## config.mk

```make
export PLATFORM = asap7
export DESIGN_NAME = mem_arbiter_flat
export DESIGN_NICKNAME = d
export VERILOG_FILES = /design/src/rtl/mem_arbiter_pkg.sv /design/src/rtl/mem_arbiter_if.sv /design/src/rtl/mem_arbiter.sv /design/src/flat_wrapper.sv
export SDC_FILE = /design/constraint.sdc
export NUM_CORES = 1
export LEC_CHECK = 0
export BUFFER_PORTS_ARGS = -buffer_cell BUFx2_ASAP7_75t_R
export CORE_MARGIN = 1.5
export CORE_UTILIZATION = 41
export CORNER = BC
export CTS_CLUSTER_DIAMETER = 25
export DETAILED_ROUTE_END_ITERATION = 16
export PLACE_DENSITY_LB_ADDON = 0.1
export SYNTH_ARGS = -nofsm -noshare
export SYNTH_HDL_FRONTEND = slang
export SYNTH_SLANG_ARGS = --single-unit
```

## constraint.sdc

```tcl
# times in ps, capacitances in fF
create_clock -name clk -period 155 [get_ports clk]
set_clock_uncertainty 10 [all_clocks]
set_input_delay 7.75 -clock clk [delete_from_list [all_inputs] [get_ports clk]]
set_output_delay 7.75 -clock clk [all_outputs]
set_load 1 [all_outputs]
```

## src/rtl/mem_arbiter_pkg.sv

```systemverilog
// Shared definitions for the instruction-fetch / data-port memory arbiter:
// FSM state encoding, default fairness limit and counter sizing helper.
package mem_arbiter_pkg;

   typedef enum logic [1:0] {
      IDLE    = 2'd0,
      GRANT_I = 2'd1,
      GRANT_D = 2'd2
   } state_e;

   localparam int DEFAULT_FAIR_LIMIT = 4;

   // Bits needed to count 0..limit inclusive.
   function automatic int cnt_width(input int limit);
      return (limit < 1) ? 1 : $clog2(limit + 1);
   endfunction

endpackage

```

## src/rtl/mem_arbiter_if.sv

```systemverilog
// Bundle of fetch-requester, data-requester and shared-memory signals.
// slave = arbiter view, master = environment (requesters + memory) view.
interface mem_arbiter_if #(
   parameter int DATA_WIDTH = 32,
   parameter int ADDR_WIDTH = 32
);
   localparam int BE_WIDTH = DATA_WIDTH / 8;

   logic                  if_req;
   logic [ADDR_WIDTH-1:0] if_addr;
   logic                  if_cancel;
   logic                  if_done;
   logic [DATA_WIDTH-1:0] if_rdata;

   logic                  d_req;
   logic                  d_we;
   logic [ADDR_WIDTH-1:0] d_addr;
   logic [DATA_WIDTH-1:0] d_wdata;
   logic [BE_WIDTH-1:0]   d_be;
   logic                  d_done;
   logic [DATA_WIDTH-1:0] d_rdata;

   logic                  mem_req;
   logic                  mem_we;
   logic [ADDR_WIDTH-1:0] mem_addr;
   logic [DATA_WIDTH-1:0] mem_wdata;
   logic [BE_WIDTH-1:0]   mem_be;
   logic                  mem_ack;
   logic [DATA_WIDTH-1:0] mem_rdata;

   modport slave (
      input  if_req, if_addr, if_cancel,
      output if_done, if_rdata,
      input  d_req, d_we, d_addr, d_wdata, d_be,
      output d_done, d_rdata,
      output mem_req, mem_we, mem_addr, mem_wdata, mem_be,
      input  mem_ack, mem_rdata
   );

   modport master (
      output if_req, if_addr, if_cancel,
      input  if_done, if_rdata,
      output d_req, d_we, d_addr, d_wdata, d_be,
      input  d_done, d_rdata,
      input  mem_req, mem_we, mem_addr, mem_wdata, mem_be,
      output mem_ack, mem_rdata
   );

endinterface

```

## src/rtl/mem_arbiter.sv

```systemverilog
// Two-requester arbiter (fetch + data) onto one single-outstanding memory port,
// with data priority bounded by a starvation counter protecting the fetch side.
module mem_arbiter
   import mem_arbiter_pkg::*;
#(
   parameter int DATA_WIDTH = 32,
   parameter int ADDR_WIDTH = 32,
   parameter int FAIR_LIMIT = DEFAULT_FAIR_LIMIT
) (
   input  logic          clk,
   input  logic          rst_n,
   mem_arbiter_if.slave  bus
);

   localparam int BE_WIDTH = DATA_WIDTH / 8;
   localparam int CNT_W    = cnt_width(FAIR_LIMIT);
   localparam logic [CNT_W-1:0] CNT_MAX = CNT_W'(FAIR_LIMIT);

   state_e                state_q,     state_d;
   logic                  mem_req_q,   mem_req_d;
   logic                  mem_we_q,    mem_we_d;
   logic [ADDR_WIDTH-1:0] mem_addr_q,  mem_addr_d;
   logic [DATA_WIDTH-1:0] mem_wdata_q, mem_wdata_d;
   logic [BE_WIDTH-1:0]   mem_be_q,    mem_be_d;
   logic                  drop_q,      drop_d;
   logic [CNT_W-1:0]      starve_cnt_q, starve_cnt_d;

   logic if_eff;
   logic drop_now;

   // A cancel in the same cycle as the request withdraws it from arbitration.
   assign if_eff   = bus.if_req && !bus.if_cancel;
   // A cancel arriving together with the ack must also suppress that done.
   assign drop_now = drop_q || bus.if_cancel;

   always_comb begin
      state_d      = state_q;
      mem_req_d    = mem_req_q;
      mem_we_d     = mem_we_q;
      mem_addr_d   = mem_addr_q;
      mem_wdata_d  = mem_wdata_q;
      mem_be_d     = mem_be_q;
      drop_d       = drop_q;
      starve_cnt_d = starve_cnt_q;

      case (state_q)
         IDLE: begin
            drop_d = 1'b0;
            if (!if_eff) begin
               starve_cnt_d = '0;
            end
            if (bus.d_req && (!if_eff || starve_cnt_q < CNT_MAX)) begin
               state_d     = GRANT_D;
               mem_req_d   = 1'b1;
               mem_we_d    = bus.d_we;
               mem_addr_d  = bus.d_addr;
               mem_wdata_d = bus.d_wdata;
               mem_be_d    = bus.d_be;
               if (if_eff && starve_cnt_q < CNT_MAX) begin
                  starve_cnt_d = starve_cnt_q + CNT_W'(1);
               end
            end else if (if_eff) begin
               state_d      = GRANT_I;
               mem_req_d    = 1'b1;
               mem_we_d     = 1'b0;
               mem_addr_d   = bus.if_addr;
               mem_wdata_d  = '0;
               mem_be_d     = {BE_WIDTH{1'b1}};
               starve_cnt_d = '0;
            end
         end
         GRANT_I: begin
            drop_d = drop_now;
            if (bus.mem_ack) begin
               state_d   = IDLE;
               mem_req_d = 1'b0;
               drop_d    = 1'b0;
            end
         end
         GRANT_D: begin
            if (bus.mem_ack) begin
               state_d   = IDLE;
               mem_req_d = 1'b0;
            end
         end
         default: begin
            state_d   = IDLE;
            mem_req_d = 1'b0;
            drop_d    = 1'b0;
         end
      endcase
   end

   always_ff @(posedge clk) begin
      if (!rst_n) begin
         state_q      <= IDLE;
         mem_req_q    <= 1'b0;
         mem_we_q     <= 1'b0;
         mem_addr_q   <= '0;
         mem_wdata_q  <= '0;
         mem_be_q     <= '0;
         drop_q       <= 1'b0;
         starve_cnt_q <= '0;
      end else begin
         state_q      <= state_d;
         mem_req_q    <= mem_req_d;
         mem_we_q     <= mem_we_d;
         mem_addr_q   <= mem_addr_d;
         mem_wdata_q  <= mem_wdata_d;
         mem_be_q     <= mem_be_d;
         drop_q       <= drop_d;
         starve_cnt_q <= starve_cnt_d;
      end
   end

   assign bus.mem_req   = mem_req_q;
   assign bus.mem_we    = mem_we_q;
   assign bus.mem_addr  = mem_addr_q;
   assign bus.mem_wdata = mem_wdata_q;
   assign bus.mem_be    = mem_be_q;

   assign bus.if_done  = (state_q == GRANT_I) && bus.mem_ack && !drop_now;
   assign bus.d_done   = (state_q == GRANT_D) && bus.mem_ack;
   assign bus.if_rdata = bus.mem_rdata;
   assign bus.d_rdata  = bus.mem_rdata;

endmodule

```

## src/flat_wrapper.sv

```systemverilog
// flat-port wrapper written by rule: the top's interface ports become plain ports
module mem_arbiter_flat import mem_arbiter_pkg::*;
#(
   parameter int DATA_WIDTH = 32,
   parameter int ADDR_WIDTH = 32,
   parameter int FAIR_LIMIT = DEFAULT_FAIR_LIMIT
)
  (clk, rst_n, bus_if_req, bus_if_addr, bus_if_cancel, bus_if_done, bus_if_rdata, bus_d_req, bus_d_we, bus_d_addr, bus_d_wdata, bus_d_be, bus_d_done, bus_d_rdata, bus_mem_req, bus_mem_we, bus_mem_addr, bus_mem_wdata, bus_mem_be, bus_mem_ack, bus_mem_rdata);
  mem_arbiter_if #(.DATA_WIDTH(DATA_WIDTH), .ADDR_WIDTH(ADDR_WIDTH)) bus_i ();
  input  logic clk;
  input  logic rst_n;
  input wire logic [$bits(bus_i.if_req)-1:0] bus_if_req;
  input wire logic [$bits(bus_i.if_addr)-1:0] bus_if_addr;
  input wire logic [$bits(bus_i.if_cancel)-1:0] bus_if_cancel;
  output wire logic [$bits(bus_i.if_done)-1:0] bus_if_done;
  output wire logic [$bits(bus_i.if_rdata)-1:0] bus_if_rdata;
  input wire logic [$bits(bus_i.d_req)-1:0] bus_d_req;
  input wire logic [$bits(bus_i.d_we)-1:0] bus_d_we;
  input wire logic [$bits(bus_i.d_addr)-1:0] bus_d_addr;
  input wire logic [$bits(bus_i.d_wdata)-1:0] bus_d_wdata;
  input wire logic [$bits(bus_i.d_be)-1:0] bus_d_be;
  output wire logic [$bits(bus_i.d_done)-1:0] bus_d_done;
  output wire logic [$bits(bus_i.d_rdata)-1:0] bus_d_rdata;
  output wire logic [$bits(bus_i.mem_req)-1:0] bus_mem_req;
  output wire logic [$bits(bus_i.mem_we)-1:0] bus_mem_we;
  output wire logic [$bits(bus_i.mem_addr)-1:0] bus_mem_addr;
  output wire logic [$bits(bus_i.mem_wdata)-1:0] bus_mem_wdata;
  output wire logic [$bits(bus_i.mem_be)-1:0] bus_mem_be;
  input wire logic [$bits(bus_i.mem_ack)-1:0] bus_mem_ack;
  input wire logic [$bits(bus_i.mem_rdata)-1:0] bus_mem_rdata;
  assign bus_i.if_req = bus_if_req;
  assign bus_i.if_addr = bus_if_addr;
  assign bus_i.if_cancel = bus_if_cancel;
  assign bus_if_done = bus_i.if_done;
  assign bus_if_rdata = bus_i.if_rdata;
  assign bus_i.d_req = bus_d_req;
  assign bus_i.d_we = bus_d_we;
  assign bus_i.d_addr = bus_d_addr;
  assign bus_i.d_wdata = bus_d_wdata;
  assign bus_i.d_be = bus_d_be;
  assign bus_d_done = bus_i.d_done;
  assign bus_d_rdata = bus_i.d_rdata;
  assign bus_mem_req = bus_i.mem_req;
  assign bus_mem_we = bus_i.mem_we;
  assign bus_mem_addr = bus_i.mem_addr;
  assign bus_mem_wdata = bus_i.mem_wdata;
  assign bus_mem_be = bus_i.mem_be;
  assign bus_i.mem_ack = bus_mem_ack;
  assign bus_i.mem_rdata = bus_mem_rdata;
  mem_arbiter #(.DATA_WIDTH(DATA_WIDTH), .ADDR_WIDTH(ADDR_WIDTH), .FAIR_LIMIT(FAIR_LIMIT)) u_core (.clk(clk), .rst_n(rst_n), .bus(bus_i));
endmodule
```

## asap7_excerpts/config.mk

```make
# Excerpt of asap7/config.mk
# The design's config.mk overrides what is set with ?=.
export DONT_USE_CELLS          = *x1p*_ASAP7* *xp*_ASAP7*
export DONT_USE_CELLS          += SDF* ICG*
export PLACE_DENSITY ?= 0.60
export MIN_ROUTING_LAYER       ?= M2
export MIN_CLK_ROUTING_LAYER   ?= M4
export MAX_ROUTING_LAYER       ?= M7
```

## asap7_excerpts/tech.lef

```lef
# Excerpt of asap7/lef/asap7_tech_1x_201209.lef
LAYER M1
  TYPE ROUTING ;
  DIRECTION VERTICAL ;
  PITCH 0.036 ;
  WIDTH 0.018 ;
END M1
LAYER M2
  TYPE ROUTING ;
  DIRECTION HORIZONTAL ;
  WIDTH 0.018 ;
  PITCH 0.045 0.036 ;
END M2
LAYER M3
  TYPE ROUTING ;
  DIRECTION VERTICAL ;
  PITCH 0.036 ;
  WIDTH 0.018 ;
END M3
LAYER M4
  TYPE ROUTING ;
  DIRECTION HORIZONTAL ;
  PITCH 0.048 ;
  WIDTH 0.024 ;
END M4
LAYER M5
  TYPE ROUTING ;
  DIRECTION VERTICAL ;
  PITCH 0.048 ;
  WIDTH 0.024 ;
END M5
LAYER M6
  TYPE ROUTING ;
  DIRECTION HORIZONTAL ;
  PITCH 0.064 ;
  WIDTH 0.032 ;
END M6
LAYER M7
  TYPE ROUTING ;
  DIRECTION VERTICAL ;
  PITCH 0.064 ;
  WIDTH 0.032 ;
  TYPE ROUTING ;
  DIRECTION VERTICAL ;
END M7
# Excerpt of asap7/lef/asap7sc7p5t_28_R_1x_220121a.lef
SITE asap7sc7p5t
  CLASS CORE ;
  SIZE 0.054 BY 0.270 ;
END asap7sc7p5t
```

## asap7_excerpts/setRC.tcl

```tcl
# Excerpt of asap7/setRC.tcl
# Resistance in kohm and capacitance in fF, per um of wire. Final timing uses extracted values instead.
set_layer_rc -layer M2 -resistance 4.62311E-02 -capacitance 1.84542E-01
set_layer_rc -layer M3 -resistance 3.63251E-02 -capacitance 1.53955E-01
set_layer_rc -layer M4 -resistance 2.03083E-02 -capacitance 1.89434E-01
set_layer_rc -layer M5 -resistance 1.93005E-02 -capacitance 1.71593E-01
set_layer_rc -layer M6 -resistance 1.18619E-02 -capacitance 1.76146E-01
set_layer_rc -layer M7 -resistance 1.25311E-02 -capacitance 1.47030E-01
set_wire_rc -signal -resistance 3.23151E-02 -capacitance 1.73323E-01
set_wire_rc -clock -resistance 5.13971E-02 -capacitance 1.44549E-01
```

## asap7_excerpts/cells.lib

```liberty
/* Parts of the Liberty data used for synthesis and timing (excerpt, values as in the source). It
   holds, for a selection of cell families, the type with the most total area after synthesis of run
   1. It also covers part of the worst setup path after synthesis of run 1. Delay tables are given
   for some arcs of that path. Units and nominal conditions, the same in each file, are given once.
   Other cells, attributes and tables are omitted. */
/* asap7/lib/NLDM/asap7sc7p5t_AO_RVT_FF_nldm_211120.lib.gz */
library (asap7sc7p5t_AO_RVT_FF_nldm_211120) {
  delay_model : table_lookup;
  capacitive_load_unit (1,ff);
  leakage_power_unit : "1pW";
  time_unit : "1ps";
  voltage_unit : "1V";
  nom_temperature : 0;
  nom_voltage : 0.77;
  operating_conditions (PVT_0P77V_0C) {
    process : 1;
    temperature : 0;
    voltage : 0.77;
  }
  cell (AO221x1_ASAP7_75t_R) {
    area : 0.1458;
    leakage_power () {
      value : 77.6341;
    }
    pin (Y) {
      direction : output;
      function : "(A1 * A2) + (B1 * B2) + (C)";
    }
    pin (A1) {
      direction : input;
      capacitance : 0.524398;
      rise_capacitance : 0.51688;
      fall_capacitance : 0.524398;
    }
    pin (A2) {
      direction : input;
      capacitance : 0.490212;
      rise_capacitance : 0.487368;
      fall_capacitance : 0.490212;
    }
    pin (B1) {
      direction : input;
      capacitance : 0.570435;
      rise_capacitance : 0.570421;
      fall_capacitance : 0.570435;
    }
    pin (B2) {
      direction : input;
      capacitance : 0.537586;
      rise_capacitance : 0.537586;
      fall_capacitance : 0.532511;
    }
    pin (C) {
      direction : input;
      capacitance : 0.534412;
      rise_capacitance : 0.526688;
      fall_capacitance : 0.534412;
    }
  }
}
/* asap7/lib/NLDM/asap7sc7p5t_INVBUF_RVT_FF_nldm_220122.lib.gz */
library (asap7sc7p5t_INVBUF_RVT_FF_nldm_211120) {
  lu_table_template (delay_template_7x7_x1) {
    variable_1 : input_net_transition;
    variable_2 : total_output_net_capacitance;
  }
  cell (BUFx2_ASAP7_75t_R) {
    area : 0.0729;
    leakage_power () {
      value : 86.9786;
    }
    pin (Y) {
      direction : output;
      function : "A";
      timing () {
        related_pin : "A";
        timing_sense : positive_unate;
        timing_type : combinational;
        cell_rise (delay_template_7x7_x1) {
          index_1 ("5, 10, 20, 40, 80, 160, 320");
          index_2 ("1.44, 2.88, 5.76, 11.52, 23.04, 46.08, 92.16");
          values ( \
            "12.833, 15.1458, 19.2469, 27.0069, 42.2618, 72.6543, 133.354", \
            "14.375, 16.6819, 20.7855, 28.5441, 43.7948, 74.1835, 134.892", \
            "17.1077, 19.4002, 23.4934, 31.2509, 46.5124, 76.8973, 137.61", \
            "20.8177, 23.184, 27.2907, 35.1222, 50.3904, 80.7705, 141.482", \
            "25.6039, 28.1015, 32.3042, 40.0777, 55.4388, 85.8452, 146.558", \
            "31.6728, 34.398, 38.8072, 46.5747, 61.8341, 92.0182, 152.527", \
            "38.4882, 41.6179, 46.4592, 54.3858, 69.8277, 100.137, 160.306" \
          );
        }
      }
    }
    pin (A) {
      direction : input;
      capacitance : 0.577042;
      rise_capacitance : 0.577042;
      fall_capacitance : 0.576706;
    }
  }
  cell (INVx1_ASAP7_75t_R) {
    area : 0.04374;
    pin (Y) {
      direction : output;
      function : "!A";
      timing () {
        related_pin : "A";
        timing_sense : negative_unate;
        timing_type : combinational;
        cell_rise (delay_template_7x7_x1) {
          index_1 ("5, 10, 20, 40, 80, 160, 320");
          index_2 ("0.72, 1.44, 2.88, 5.76, 11.52, 23.04, 46.08");
          values ( \
            "5.14806, 7.10554, 10.9386, 18.4988, 33.611, 63.8098, 124.057", \
            "6.61307, 8.77241, 12.5882, 20.1878, 35.2695, 65.3812, 125.717", \
            "8.68634, 11.5546, 16.0743, 23.6779, 38.7117, 68.7532, 129.057", \
            "11.5826, 15.3862, 21.4407, 30.6086, 45.8807, 76.0423, 136.01", \
            "15.5679, 20.7902, 28.861, 41.2033, 59.6935, 89.9615, 149.886", \
            "21.3729, 28.3053, 39.0587, 55.8996, 80.5968, 117.616, 178.899", \
            "30.1036, 39.2435, 53.6985, 75.924, 109.691, 159.007, 233.942" \
          );
        }
      }
    }
    pin (A) {
      direction : input;
      capacitance : 0.683716;
      rise_capacitance : 0.683678;
      fall_capacitance : 0.683716;
    }
  }
}
/* asap7/lib/NLDM/asap7sc7p5t_OA_RVT_FF_nldm_211120.lib.gz */
library (asap7sc7p5t_OA_RVT_FF_nldm_211120) {
  cell (OA211x2_ASAP7_75t_R) {
    area : 0.11664;
    leakage_power () {
      value : 109.87;
    }
    pin (Y) {
      direction : output;
      function : "(A1 * B * C) + (A2 * B * C)";
    }
    pin (A1) {
      direction : input;
      capacitance : 0.541166;
      rise_capacitance : 0.536639;
      fall_capacitance : 0.541166;
    }
    pin (A2) {
      direction : input;
      capacitance : 0.570419;
      rise_capacitance : 0.570067;
      fall_capacitance : 0.570419;
    }
    pin (B) {
      direction : input;
      capacitance : 0.437017;
      rise_capacitance : 0.437017;
      fall_capacitance : 0.430291;
    }
    pin (C) {
      direction : input;
      capacitance : 0.447261;
      rise_capacitance : 0.447261;
      fall_capacitance : 0.439142;
    }
  }
}
/* asap7/lib/NLDM/asap7sc7p5t_SIMPLE_RVT_FF_nldm_211120.lib.gz */
library (asap7sc7p5t_SIMPLE_RVT_FF_nldm_250407) {
  cell (AND2x2_ASAP7_75t_R) {
    area : 0.08748;
    cell_leakage_power : 91.3895;
    leakage_power () {
      value : 91.3895;
    }
    pin (Y) {
      direction : output;
      function : "(A * B)";
    }
    pin (A) {
      direction : input;
      capacitance : 0.565527;
      rise_capacitance : 0.565527;
      fall_capacitance : 0.554236;
    }
    pin (B) {
      direction : input;
      capacitance : 0.577011;
      rise_capacitance : 0.576139;
      fall_capacitance : 0.577011;
    }
  }
}
/* asap7/lib/NLDM/asap7sc7p5t_SEQ_RVT_FF_nldm_220123.lib */
library (asap7sc7p5t_SEQ_RVT_FF_nldm_220123) {
  lu_table_template (delay_template_7x7) {
    variable_1 : input_net_transition;
    variable_2 : total_output_net_capacitance;
  }
  cell (DFFHQNx1_ASAP7_75t_R) {
    area : 0.2916;
    leakage_power () {
      value : 150.698;
    }
    pin (QN) {
      direction : output;
      function : "IQN";
      timing () {
        related_pin : "CLK";
        timing_sense : non_unate;
        timing_type : rising_edge;
        cell_fall (delay_template_7x7) {
          index_1 ("5, 10, 20, 40, 80, 160, 320");
          index_2 ("0.72, 1.44, 2.88, 5.76, 11.52, 23.04, 46.08");
          values ( \
            "32.221, 35.789, 41.5655, 50.4255, 65.2031, 92.4605, 145.878", \
            "33.746, 37.3171, 43.095, 51.954, 66.7169, 93.9906, 147.409", \
            "36.461, 40.0331, 45.8049, 54.6668, 69.46, 96.7046, 150.123", \
            "40.3932, 43.9543, 49.7248, 58.5865, 73.3693, 100.627, 154.045", \
            "45.564, 49.1282, 54.8955, 63.7651, 78.5317, 105.809, 159.231", \
            "52.3004, 55.8437, 61.6145, 70.4879, 85.2735, 112.537, 165.966", \
            "60.604, 64.1543, 69.9242, 78.7897, 93.5819, 120.861, 174.31" \
          );
        }
      }
    }
    pin (CLK) {
      direction : input;
      capacitance : 0.52201;
      rise_capacitance : 0.517449;
      fall_capacitance : 0.52201;
    }
    pin (D) {
      direction : input;
      capacitance : 0.62135;
      rise_capacitance : 0.62135;
      fall_capacitance : 0.619256;
    }
    ff (IQN,IQNN) {
      clocked_on : "CLK";
      next_state : "!D";
    }
  }
}
```

# ---- Word level (Yosys, flattened, before mapping)
# Index checks and enable logic that the tools add are counted.
dict set report word_totals {
  ff_bits 76
  input_bits 139
  output_inout_bits 136
  word_cells 52
}
dict set report op_classes {
  addsub 1
  order_cmp 1
  eq_ne 4
  muxes 22
  reduce_logical 16
}
# op count
set op_table {}
lappend op_table {{$mux W32} 4}
lappend op_table {{$mux W3} 4}
lappend op_table {{$mux W4} 2}
lappend op_table {{$logic_and A1 B1 Y1} 6}
lappend op_table {{$mux W1} 6}
lappend op_table {{$mux W2} 3}
lappend op_table {{$pmux W1 S2} 2}
lappend op_table {{$pmux W2 S2} 1}
lappend op_table {{$reduce_and A2 Y1} 2}
lappend op_table {{$add A3 B1 Y3 const B} 1}
lappend op_table {{$logic_not A1 Y1} 3}
lappend op_table {{$lt A3 B3 Y1 const B} 1}
lappend op_table {{$ne A3 B1 Y1 const B} 1}
lappend op_table {{$eq A2 B1 Y1 const B} 1}
lappend op_table {{$eq A2 B2 Y1 const B} 1}
lappend op_table {{$logic_not A2 Y1} 1}
lappend op_table {{$logic_or A1 B1 Y1} 2}
lappend op_table {{$ne A2 B1 Y1 const B} 1}
lappend op_table {{$reduce_bool A2 Y1} 1}
lappend op_table {{$reduce_or A2 Y1} 1}

# ---- Longest topological paths before layout
# Gate-level depths: netlist of run 1.
dict set report depth {
  ltp_word 7
  mapped_depth 6
  mapped_depth_nobuf 4
}

# ---- Least setup slack after synthesis of run 1
# Ideal clock, no wire load.
dict set report synth_timing {
  path_type {register -> register}
  startpoint {register u_core.starve_cnt_q[2]}
  endpoint {register u_core.mem_addr_q[13], in the netlist u_core.bus.mem_addr[13]}
  setup_time_ps 15.2
  arrival_time_ps 143.2
  required_ps 129.8
  path_slack_ps -13.4
  path_stages_with_launch 6
  path_buffers 1
  period_less_slack_ps 168.4
  cell_sequence {DFFHQNx1 > INVx1 > AND3x2 > BUFx2 > AO221x1 > OA211x2}
}
dict set report synth_between {
  elab_chain_len 5
  word_cells_on_any_way 6
  classes_between {order compare (1); mux (1); reduce/logical (4)}
}
# item line_no
set synth_lines {}
lappend synth_lines {{start, declared} mem_arbiter.sv:26} ;# logic [CNT_W-1:0] starve_cnt_q, starve_cnt_d;
lappend synth_lines {{start signal, assigned} mem_arbiter.sv:112} ;# starve_cnt_q <= starve_cnt_d;
lappend synth_lines {{$lt A3 B3 Y1 *} mem_arbiter.sv:52} ;# if (bus.d_req && (!if_eff || starve_cnt_q < CNT_MAX)) begin
lappend synth_lines {{$logic_or A1 B1 Y1 *} mem_arbiter.sv:52}
lappend synth_lines {{$logic_and A1 B1 Y1 *} mem_arbiter.sv:52}
lappend synth_lines {{$reduce_bool A2 Y1 (no source line)} --}
lappend synth_lines {{$reduce_and A2 Y1 (no source line)} --}
lappend synth_lines {{end signal, assigned} mem_arbiter.sv:108} ;# mem_addr_q <= mem_addr_d;
lappend synth_lines {{end, declared} mem_arbiter.sv:22} ;# logic [ADDR_WIDTH-1:0] mem_addr_q, mem_addr_d;
# Every way passes the cells marked *; elsewhere a longest branch is shown, timed or not.
# A chain may end at the register's enable or synchronous reset.

# ---- Worst setup path in the final report of run 1
dict set report layout_timing {
  startpoint {register u_core.state_q[0]}
  endpoint {output port bus_if_done}
}
dict set report layout_between {
  elab_chain_len 3
}
# item line_no
set layout_lines {}
lappend layout_lines {{start, declared} mem_arbiter.sv:19} ;# state_e state_q, state_d;
lappend layout_lines {{start signal, assigned} mem_arbiter.sv:105} ;# state_q <= state_d;
lappend layout_lines {{$eq A2 B1 Y1} mem_arbiter.sv:122} ;# assign bus.if_done = (state_q == GRANT_I) && bus.mem_ack && !drop_now;
lappend layout_lines {{$logic_and A1 B1 Y1 (2 in series)} mem_arbiter.sv:122}
lappend layout_lines {{end, declared} flat_wrapper.sv:15} ;# output wire logic [$bits(bus_i.if_done)-1:0] bus_if_done;
# No other way between the ends.

# ---- Use of the excerpt's cells after synthesis of run 1
# cell count area_um2
set synth_cells_by_type {}
lappend synth_cells_by_type {DFFHQNx1 76 22.162}
lappend synth_cells_by_type {BUFx2 92 6.707}
lappend synth_cells_by_type {AND2x2 69 6.036}
lappend synth_cells_by_type {AO221x1 32 4.666}
lappend synth_cells_by_type {OA211x2 37 4.316}
lappend synth_cells_by_type {INVx1 77 3.368}
lappend synth_cells_by_type {{types not in the excerpt (19)} 111 11.635}
lappend synth_cells_by_type {{all cells} 494 58.889}

# ---- Cell delays on the worst setup path before layout of run 1
# Ideal clock, no wire load.
dict set report synth_launch {
  path_type {register -> register}
  launch_clk_at_ps 0.0
}
# cell arc edges input_transition_ps load_fF cell_delay_ps out_arrival_ps
set synth_arcs {}
lappend synth_arcs {DFFHQNx1 {CLK -> QN} {rise -> fall} 0.0 4.07 43.7 43.7}
lappend synth_arcs {INVx1 {A -> Y} {fall -> rise} 30.3 1.22 12.5 56.2}
lappend synth_arcs {AND3x2 {A -> Y} {rise -> rise} 15.0 3.19 25.9 82.1}
lappend synth_arcs {BUFx2 {A -> Y} {rise -> rise} 15.7 4.96 21.2 103.3}
lappend synth_arcs {AO221x1 {A2 -> Y} {rise -> rise} 17.8 0.57 21.7 125.0}
lappend synth_arcs {OA211x2 {A2 -> Y} {rise -> rise} 9.0 0.62 18.2 143.2}
dict set report synth_path_end {
  arrival_time_ps 143.2
  required_ps 129.8
  path_slack_ps -13.4
}

==> results of run 1 <==
-- flip-flops by register name, indices dropped and copies added, names as in the netlist --
name / cells
u_core.bus.mem_we: 1
u_core.bus.mem_wdata: 32
u_core.state_q: 2
u_core.bus.mem_be: 4
u_core.starve_cnt_q: 3
u_core.bus.mem_req: 1
u_core.drop_q: 1
u_core.bus.mem_addr: 32
-- worst register-to-register path: stages, from the launching register on --
cell and delay (ps):
DFFHQNx1 40, BUFx3 16, AND2x4 18, NAND2x2 20
BUFx6f 20, BUFx12f 14, OA211x2 21
-- per-layer routing --
| metal | wire, um | up-vias | part of all wire |
|---|---|---|---|
| M1 | - | 2422 | - |
| M2 | 693 | 3255 | 0.36 |
| M3 | 905 | 433 | 0.47 |
| M4 | 204 | 158 | 0.11 |
| M5 | 117 | 33 | 0.061 |
| M6 | 4 | 0 | 0.0021 |
| M7 | 0 | - | 0 |
-- logic make-up (layout without fill, tap and decap cells) --
group                      Yosys count  after routing  synth area share
adders and majority gates            1              1           0.00223
DFF                                 76             76             0.376
and+or+nand+nor                     85             91             0.129
buffers and inverters              184            570             0.201
AOI/OAI and AO/OA                  148            148             0.291
-- power groups by stage --
stage | clock, uW | sequential [uW] | combinational, uW
detailed placement | 0 | 875 | 504
finish | 524 | 848 | 752
CTS | 528 | 848 | 589
global placement | 0 | 875 | 501
floorplan | 0 | 875 | 392
global route | 551 | 851 | 782
-- cell usage in the layout, fill, tap and decap left out --
cell type	n
AND2x6	1
INVx1	75
AO21x1	37
OR5x1	1
BUFx3	16
BUFx4	9
INVx5	1
BUFx12f	4
BUFx2	426
OA21x2	5
INVx2	5
AO32x1	34
INVx3	4
OA211x2	37
AO33x2	1
NAND2x1	2
AND4x1	3
OA31x2	1
AND3x4	2
NOR2x1	1
AND5x1	1
AO21x2	1
BUFx4f	1
BUFx6f	27
AND2x2	68
AO221x1	32
NAND2x2	2
AND3x2	1
AND2x4	5
DFFHQNx1	76
MAJx2	1
AND3x1	4
BUFx12	2
-- stage by stage --
| stage | std cells | TNS, ps | area [um^2] | setup slack, ps | hold slack [ps] |
|---|---|---|---|---|---|
| floorplan | 494 | -224 | 59.7 | -6.72 | 8.83 |
| global placement | 671 | -177 | 68.3 | -6.17 | 5.53 |
| detailed placement | 671 | -247 | 68.3 | -8.86 | 5.53 |
| CTS | 833 | -26.0 | 81.1 | -14.4 | -18.4 |
| global route | 972 | -781 | 93.7 | -20.7 | 1.65 |
| finish | 972 | -510 | 93.7 | -13.4 | 3.42 |
-- worst paths after layout --
path / endpoint / slack (ps) / cells after the start
worst max-delay path: bus_if_done / -13 / 4
worst min-delay path: u_core.bus.mem_be[0] / 3 / 5
worst max register to register: u_core.bus.mem_addr[6] / -11 / 6
worst min register to register: u_core.bus.mem_wdata[0] / 36 / 2
-- timing repair --
item,in CTS,in global routing
hold buffers,140,110
resized for setup,6,55
endpoints found under the hold margin,76,40
gates cloned,1,17
endpoints found under the setup margin,34,74
pin swaps,2,55
setup buffers,5,13
-- cell type report --
| class | count | area share |
|---|---|---|
| repair buffers | 474 | 0.401 |
| well taps | 86 | 0.0268 |
| multi-input cells | 240 | 0.279 |
| flip-flops and latches | 76 | 0.237 |
| clock inverters | 5 | 0.00420 |
| inverters | 80 | 0.0381 |
| clock buffers | 11 | 0.0148 |
==> impl_metrics.toml, run 1 <==
[critical_path]
slowest_stage = "DFFHQNx1"
max_stage_delay_ps = 40
path_delay_family = "flip-flops"
regToRegStartpoint = "u_core.state_q[0]"
worstPathCellList = "BUFx3, INVx2, AND5x1, BUFx3"
worst-path-max-fanout = 2
cpMostUsedCell = "BUFx3"
endpoint_kind = "primary output"
cp-startpoint = "u_core.state_q[0]"
critPathLaunchType = "flop"
crit_required_ps = 137
cp.arrival_ps = 151
crit_type = "reg2out"
path_buf_inv = 3

[floorplan]
initial_core_util = 0.425
fp.dieW_um = 15.0
core_area_um2 = 139
pin_count = 275
dieArea_um2 = 225
num_rows = 43
die_h_um = 15.0

[global_routing]
grt-ovfl-total = 0
grt-busiest-layer = "M2"
grtUsagem3 = 0.154
grt_pass1_wl_mm = 2.49
grtUsagem4 = 0.0324
grt_util_all_layers = 0.0843
grt_pass1_vias = 5110
grt_max_degree = 48
gr-usage-m2 = 0.181

[sta]
slew_viol_final = 0
period_minus_slack_ps = 168
finalSetupViolCount = 69
finalCritPeriodShare = 1.09
finalWorstSetupSlack_ps = -13.4
max_freq_ghz = 5.94
rsz0062_at_grt = "true"
worst_pin_slew_ps = 67.4
slew_headroom = 0.789
hold_viol = 0

[yosys]
syn_area_um2 = 58.9
syn_area_per_cell_um2 = 0.119
ys_top_cells_by_count = "BUFx2 (92), INVx1 (77), DFFHQNx1 (76)"
yosysTopAreaCell = "DFFHQNx1"
yosys_warnings = 1
synthFlopType = "DFFHQNx1"
synth_cell_types = 25
synthTopCellsByArea = "DFFHQNx1 (38%), BUFx2 (11%), AND2x2 (10%), AO221x1 (7.9%), OA211x2 (7.3%)"
ys_seq_area_frac = 0.376
synth.net_count = 633
synth_seq_cells = 76
async_reset_ff_frac = 0
synth_top_area_frac = 0.376
syn_inst = 494
yosysMostFrequentCell = "BUFx2"

[clock_network]
cts_sinks = 76
clk_path_buf_depth = 2
cts_tree = "done"
clk_pin_slew_worst_paths_ps = 20
ctsHtreeMaxLevel = 3
clock_latency_ps = 47
cts_buffers = 9
clockRootBuffer = "BUFx4"

[route]
vias_per_cell = 6.48
routed_wl_mm = 1.93
drt-initial-drc-count = 251
wl_per_cell_um = 1.98
drtPass1Iterations = 4
drc_errors = 0
via_count = 6301
drtAntennaViolNets = 0

[power]
p_seq_frac = 0.399
p_sw_frac = 0.278
p_per_area_mw_per_mm2 = 22700
combPwrFrac = 0.354
ir_worst_vdd_mv = 9.26
p_total_uw = 2120
p_clk_frac = 0.247
intPower_uw = 1530
power_switching_uw = 591
power.leakage_uw = 0.0587

[placement]
io_buffer_count = 178
place.gp.congestion = 0.556
hpwl_mm = 1.06

[finish]
final_util = 0.676
num_antenna_cells = 0
fillers = 710
syn_to_final_growth_pct = 59.1
final_nets = 1020
multi_input_area_um2 = 26.1
seqCellArea_um2 = 22.2
drive_above_1_share = 0.700

[hold_path]
min_from = "bus_d_be[0]"
hp-class = "in2reg"

[outcome]
status = "complete, but fails checks"
violations = "negative setup slack"

[flow_run]
cap_violations = 0
Power figures use the tool's default switching activity.
==> inputs of run 2 (changes only) <==
MAX_ROUTING_LAYER = M5   (was not set)
==> run 2 against run 1 <==
The run still ends with negative setup slack unresolved. Global-route usage is 2.8 points higher. Sequential share of layout area about the same. Combinational power is 1% higher. Largest cell class unchanged. Critical path depth shrank 1. Wire length rose by 1.3%. Highest routed layer is now M5. First-iteration DRC count shrank 17%. Via count shrank 1.7%. Register-to-register slack lost 2 ps. Hold slack worse by 3.2 ps. Fmax fell by 1.1%. Power shrank 2.6%.
==> impl_metrics.toml, run 2 (synthesis results as in run 1) <==
[power]
ir_worst_vdd_mv = 8.03
p_per_area_mw_per_mm2 = 22100
power.leakage_uw = 0.0586
p_total_uw = 2070

[clock_network]
cts_sinks = 76
ctsHtreeMaxLevel = 3
clockRootBuffer = "BUFx4"
clk_pin_slew_worst_paths_ps = 16
clock_latency_ps = 46
cts_tree = "done"
cts_buffers = 9
clk_path_buf_depth = 2

[sta]
tns_ps = -566
slew_viol_final = 0
max_freq_ghz = 5.88
rsz0062_at_grt = "true"
period_minus_slack_ps = 170
slew_headroom = 0.779
worst_pin_slew_ps = 70.6
hold_viol = 0
finalCritPeriodShare = 1.10
finalSetupViolCount = 70
finalWorstSetupSlack_ps = -15.2

[floorplan]
pin_count = 275
core_area_um2 = 139
fp.dieW_um = 15.0
dieArea_um2 = 225
die_h_um = 15.0
num_rows = 43
initial_core_util = 0.425

[finish]
multi_input_area_um2 = 26.2
finalInstanceArea_um2 = 93.7
finalNonFillerCells = 972
num_antenna_cells = 0
fillers = 717
final_common_cell = "BUFx2"
layout_common_cells = "BUFx2 (426), DFFHQNx1 (75), INVx1 (74)"
final_nets = 1020
seqCellArea_um2 = 22.2
drive_above_1_share = 0.702
syn_to_final_growth_pct = 59.1

[global_routing]
grt_max_degree = 48
grt-ovfl-total = 0
grt_util_all_layers = 0.112
grt_pass1_vias = 5290
grt_pass1_wl_mm = 2.50

[critical_path]
crit_required_ps = 137
cp.arrival_ps = 152
regToRegStartpoint = "u_core.state_q[0]"
worst-path-max-fanout = 5
critPathLaunchType = "flop"
r2r_cells = 6
cp-startpoint = "u_core.state_q[1]"
crit_type = "reg2out"
endpoint_kind = "primary output"

[hold_path]
min_from = "bus_if_addr[2]"
hp-class = "in2reg"
hold_path_depth = 4

[route]
routed_wl_mm = 1.95
vias_per_cell = 6.37
drtPass1Iterations = 4
drtAntennaViolNets = 0
m2_length_um = 693
wl_per_cell_um = 2.01
wl_m4_um = 213
drc_errors = 0
wl_m3_um = 910
via_count = 6191
drt-initial-drc-count = 209

[placement]
hpwl_mm = 1.07
postPlaceCellArea_um2 = 68.4
io_buffer_count = 178
placed_cells = 673
place.gp.congestion = 0.592

[outcome]
status = "complete, but fails checks"
violations = "negative setup slack"

[flow_run]
cap_violations = 0
==> run 2: final timing paths <==
path,to,slack (ps)
max,bus_if_done,-15
min,u_core.bus.mem_addr[2],0.3
max reg2reg,u_core.bus.mem_addr[19],-13
min reg2reg,u_core.bus.mem_wdata[18],36
==> run 2: layout make-up <==
type | instances | area share
Tap cell | 86 | 0.0268
Clock inverter | 1 | 0.000778
Timing Repair Buffer | 474 | 0.403
Sequential cell | 76 | 0.237
Clock buffer | 15 | 0.0154
Inverter | 80 | 0.0383
Multi-Input combinational cell | 240 | 0.279
==> run 2: power breakdown <==
part	total (uW)	internal (uW)	switching (uW)
Sequential	850	831	18.9
Combinational	762	466	296
Clock	458	205	253
==> run 2: stage by stage <==
stage                     setup slack (ps)  hold slack (ps)   util
after global routing                 -20.2           0.0341  0.676
final                                -15.2            0.259  0.676
after floorplan                      -6.72             8.83      -
after CTS                            -14.9            -16.8  0.581
after global placement               -6.38             5.53  0.494
after detailed placement             -7.55             5.53  0.494
==> run 2: repair_timing <==
| item | CTS | global route |
|---|---|---|
| hold buffers | 139 | 107 |
| setup buffers | 2 | 14 |
| pin swaps | 2 | 52 |
| resized for setup | 5 | 60 |
| hold endpoints to repair | 76 | 41 |
| cloned | 1 | 22 |
| endpoints found under the setup margin | 34 | 72 |
==> run 2: per-layer routing <==
metal  vias up  track usage  part of all wire
M7           -            -                 0
M6           0            -                 0
M4         197       0.0365              0.11
M3         442        0.161              0.47
M5           0       0.0532             0.068
M1        2423            -                 -
M2        3129        0.174              0.36
==> run 2: worst max-delay path, cell delays in order (launching register included) <==
cell,delay [ps]
DFFHQNx1,42
BUFx3,19
AND5x1,30
BUFx3,15
==> inputs of run 3 (changes only) <==
CORE_UTILIZATION = 49   (was 41)
REMOVE_ABC_BUFFERS = 1   (was not set)
clock period = 210 ps   (was 155 ps; I/O delays follow)
==> run 3 against run 2 <==
Via count is 5.7% lower. Combinational power is 40% lower. Power is 27% lower. Sequential power is 26% lower. Critical endpoint is now u_core.bus.mem_addr[14]. The flow now finishes without violations. Hold slack better by 1.0 ps. Cell area is 10% lower. Wire length is 1.2% lower. Register-to-register slack better by 19 ps. Critical path depth is 3 higher. Clock-buffer cell count is 3 lower. Critical path type is now reg2reg. Global-route usage is 3.1 points higher. Die area is 13% lower.
==> impl_metrics.toml, run 3 (synthesis results as in run 1) <==
[placement]
io_buffer_count = 178
place.gp.congestion = 0.580
placed_cells = 656
hpwl_mm = 1.25

[hold_path]
min_to = "u_core.bus.mem_addr[8]"
min_from = "bus_if_addr[8]"
hp-class = "in2reg"
hold_path_depth = 4

[outcome]
status = "complete, no violations"

[route]
wl_per_cell_um = 2.20
via_count = 5840
drc_errors = 0
drtAntennaViolNets = 0
drtPass1Iterations = 4
drt-initial-drc-count = 175
routed_wl_mm = 1.93
m2_length_um = 701
vias_per_cell = 6.66
top_layer_used = "M5"
wl_m4_um = 331
wl_m3_um = 744

[sta]
hold_viol = 0
finalSetupViolCount = 0
tns_ps = 0
slew_headroom = 0.558
whs_ps = 1.30
finalCritPeriodShare = 0.973
max_freq_ghz = 4.89
period_minus_slack_ps = 204
rsz0062_at_grt = "false"
worst_pin_slew_ps = 141
slew_viol_final = 0

[floorplan]
die_h_um = 14.0
dieArea_um2 = 195
pin_count = 275
fp.dieW_um = 14.0
core_area_um2 = 118
initial_core_util = 0.500
num_rows = 40

[power]
combPwrFrac = 0.302
p_per_area_mw_per_mm2 = 18000
intPower_uw = 1100
p_sw_frac = 0.270
power_switching_uw = 407
p_total_uw = 1510
power.leakage_uw = 0.0502
p_seq_frac = 0.416
ir_worst_vdd_mv = 10.1
p_clk_frac = 0.283

[critical_path]
critPathLaunchType = "flop"
ff2ff_setup_slack_ps = 6
crit_required_ps = 241
r2r_end = "u_core.bus.mem_addr[14]"
worst-path-max-fanout = 33
cp.arrival_ps = 235
regToRegStartpoint = "u_core.starve_cnt_q[2]"
endpoint_kind = "flop"
r2r_cells = 6
crit_type = "reg2reg"

[global_routing]
grt-ovfl-total = 0
grt_util_all_layers = 0.143
grt_pass1_vias = 5296
grt_pass1_wl_mm = 2.73
grt_max_degree = 111

[finish]
drive_above_1_share = 0.664
final_common_cell = "BUFx2"
final_nets = 931
syn_to_final_growth_pct = 42.5
finalNonFillerCells = 877
final_util = 0.712
num_antenna_cells = 0
layout_common_cells = "BUFx2 (380), INVx1 (77), DFFHQNx1 (74)"

[clock_network]
clk_pin_slew_worst_paths_ps = 19
ctsHtreeMaxLevel = 3
clockRootBuffer = "BUFx4"
clock_latency_ps = 47
cts_sinks = 76
cts_tree = "done"
clk_path_buf_depth = 2
cts_buffers = 9

[flow_run]
cap_violations = 0
## run 3: changes by cell type in the layout (fill, tap and decap cells not counted), moves of 3 or more
cell / before / now
BUFx12f: 5 / 0
AND2x4: 4 / 0
BUFx2: 426 / 380
BUFx6f: 26 / 2
BUFx3: 20 / 8
INVx1: 74 / 77
INVx2: 6 / 3
## run 3: area by class of cell
class | count | area [um^2]
Clock buffer | 12 | 1.71
Fill cell | 592 | 33.9
Inverter | 80 | 3.54
Sequential cell | 76 | 22.2
Tap cell | 80 | 2.33
Clock inverter | 4 | 0.321
Multi-Input combinational cell | 234 | 24.9
Timing Repair Buffer | 391 | 28.9
## run 3: power by group through the flow
| stage | clock, uW | sequential, uW | combinational (uW) |
|---|---|---|---|
| floorplan | 0 | 646 | 213 |
| CTS | 429 | 628 | 416 |
| detailed placement | 0 | 648 | 357 |
| finish | 426 | 627 | 455 |
| global placement | 0 | 647 | 354 |
| global route | 445 | 629 | 477 |
## run 3: through the flow
step                setup slack, ps  instance area (um^2)
detailed placement             17.8                  66.8
global route                   2.67                  83.9
floorplan                     -52.6                  50.6
finish                         5.70                  83.9
CTS                            9.03                  78.7
global placement               18.2                  66.8
## run 3: layer usage
layer  vias to the layer above  GRT usage
M1                        2236          -
M3                         491      0.175
M4                         212     0.0902
M2                        2901      0.237
M6                           0          -
M7                           -          -
M5                           0     0.0467
## run 3: critical path: stages, from the launching register on
cell and delay, ps:
DFFHQNx1 40, INVx1 11, AND3x2 46, AO221x1 32, BUFx2 14, OA211x2 17
BUFx2 13
## run 3: repair_timing
| action | 4_1_cts | 5_1_grt |
|---|---|---|
| hold endpoints to repair | 75 | 29 |
| setup buffers | 0 | 3 |
| hold buffers | 136 | 66 |
| resized for setup | 0 | 4 |
| endpoints found under the setup margin | 0 | 1 |
## run 3: how the worst max path moves through the flow
stage                                 from                      end  cells after the start
floorplan                u_core.state_q[0]   u_core.bus.mem_addr[0]                      3
global placement         u_core.state_q[0]   u_core.bus.mem_addr[9]                      4
detailed placement       u_core.state_q[0]   u_core.bus.mem_addr[0]                      4
CTS                      u_core.state_q[0]  u_core.bus.mem_addr[14]                      5
global route             u_core.state_q[0]  u_core.bus.mem_addr[14]                      5
finish              u_core.starve_cnt_q[2]  u_core.bus.mem_addr[14]                      6
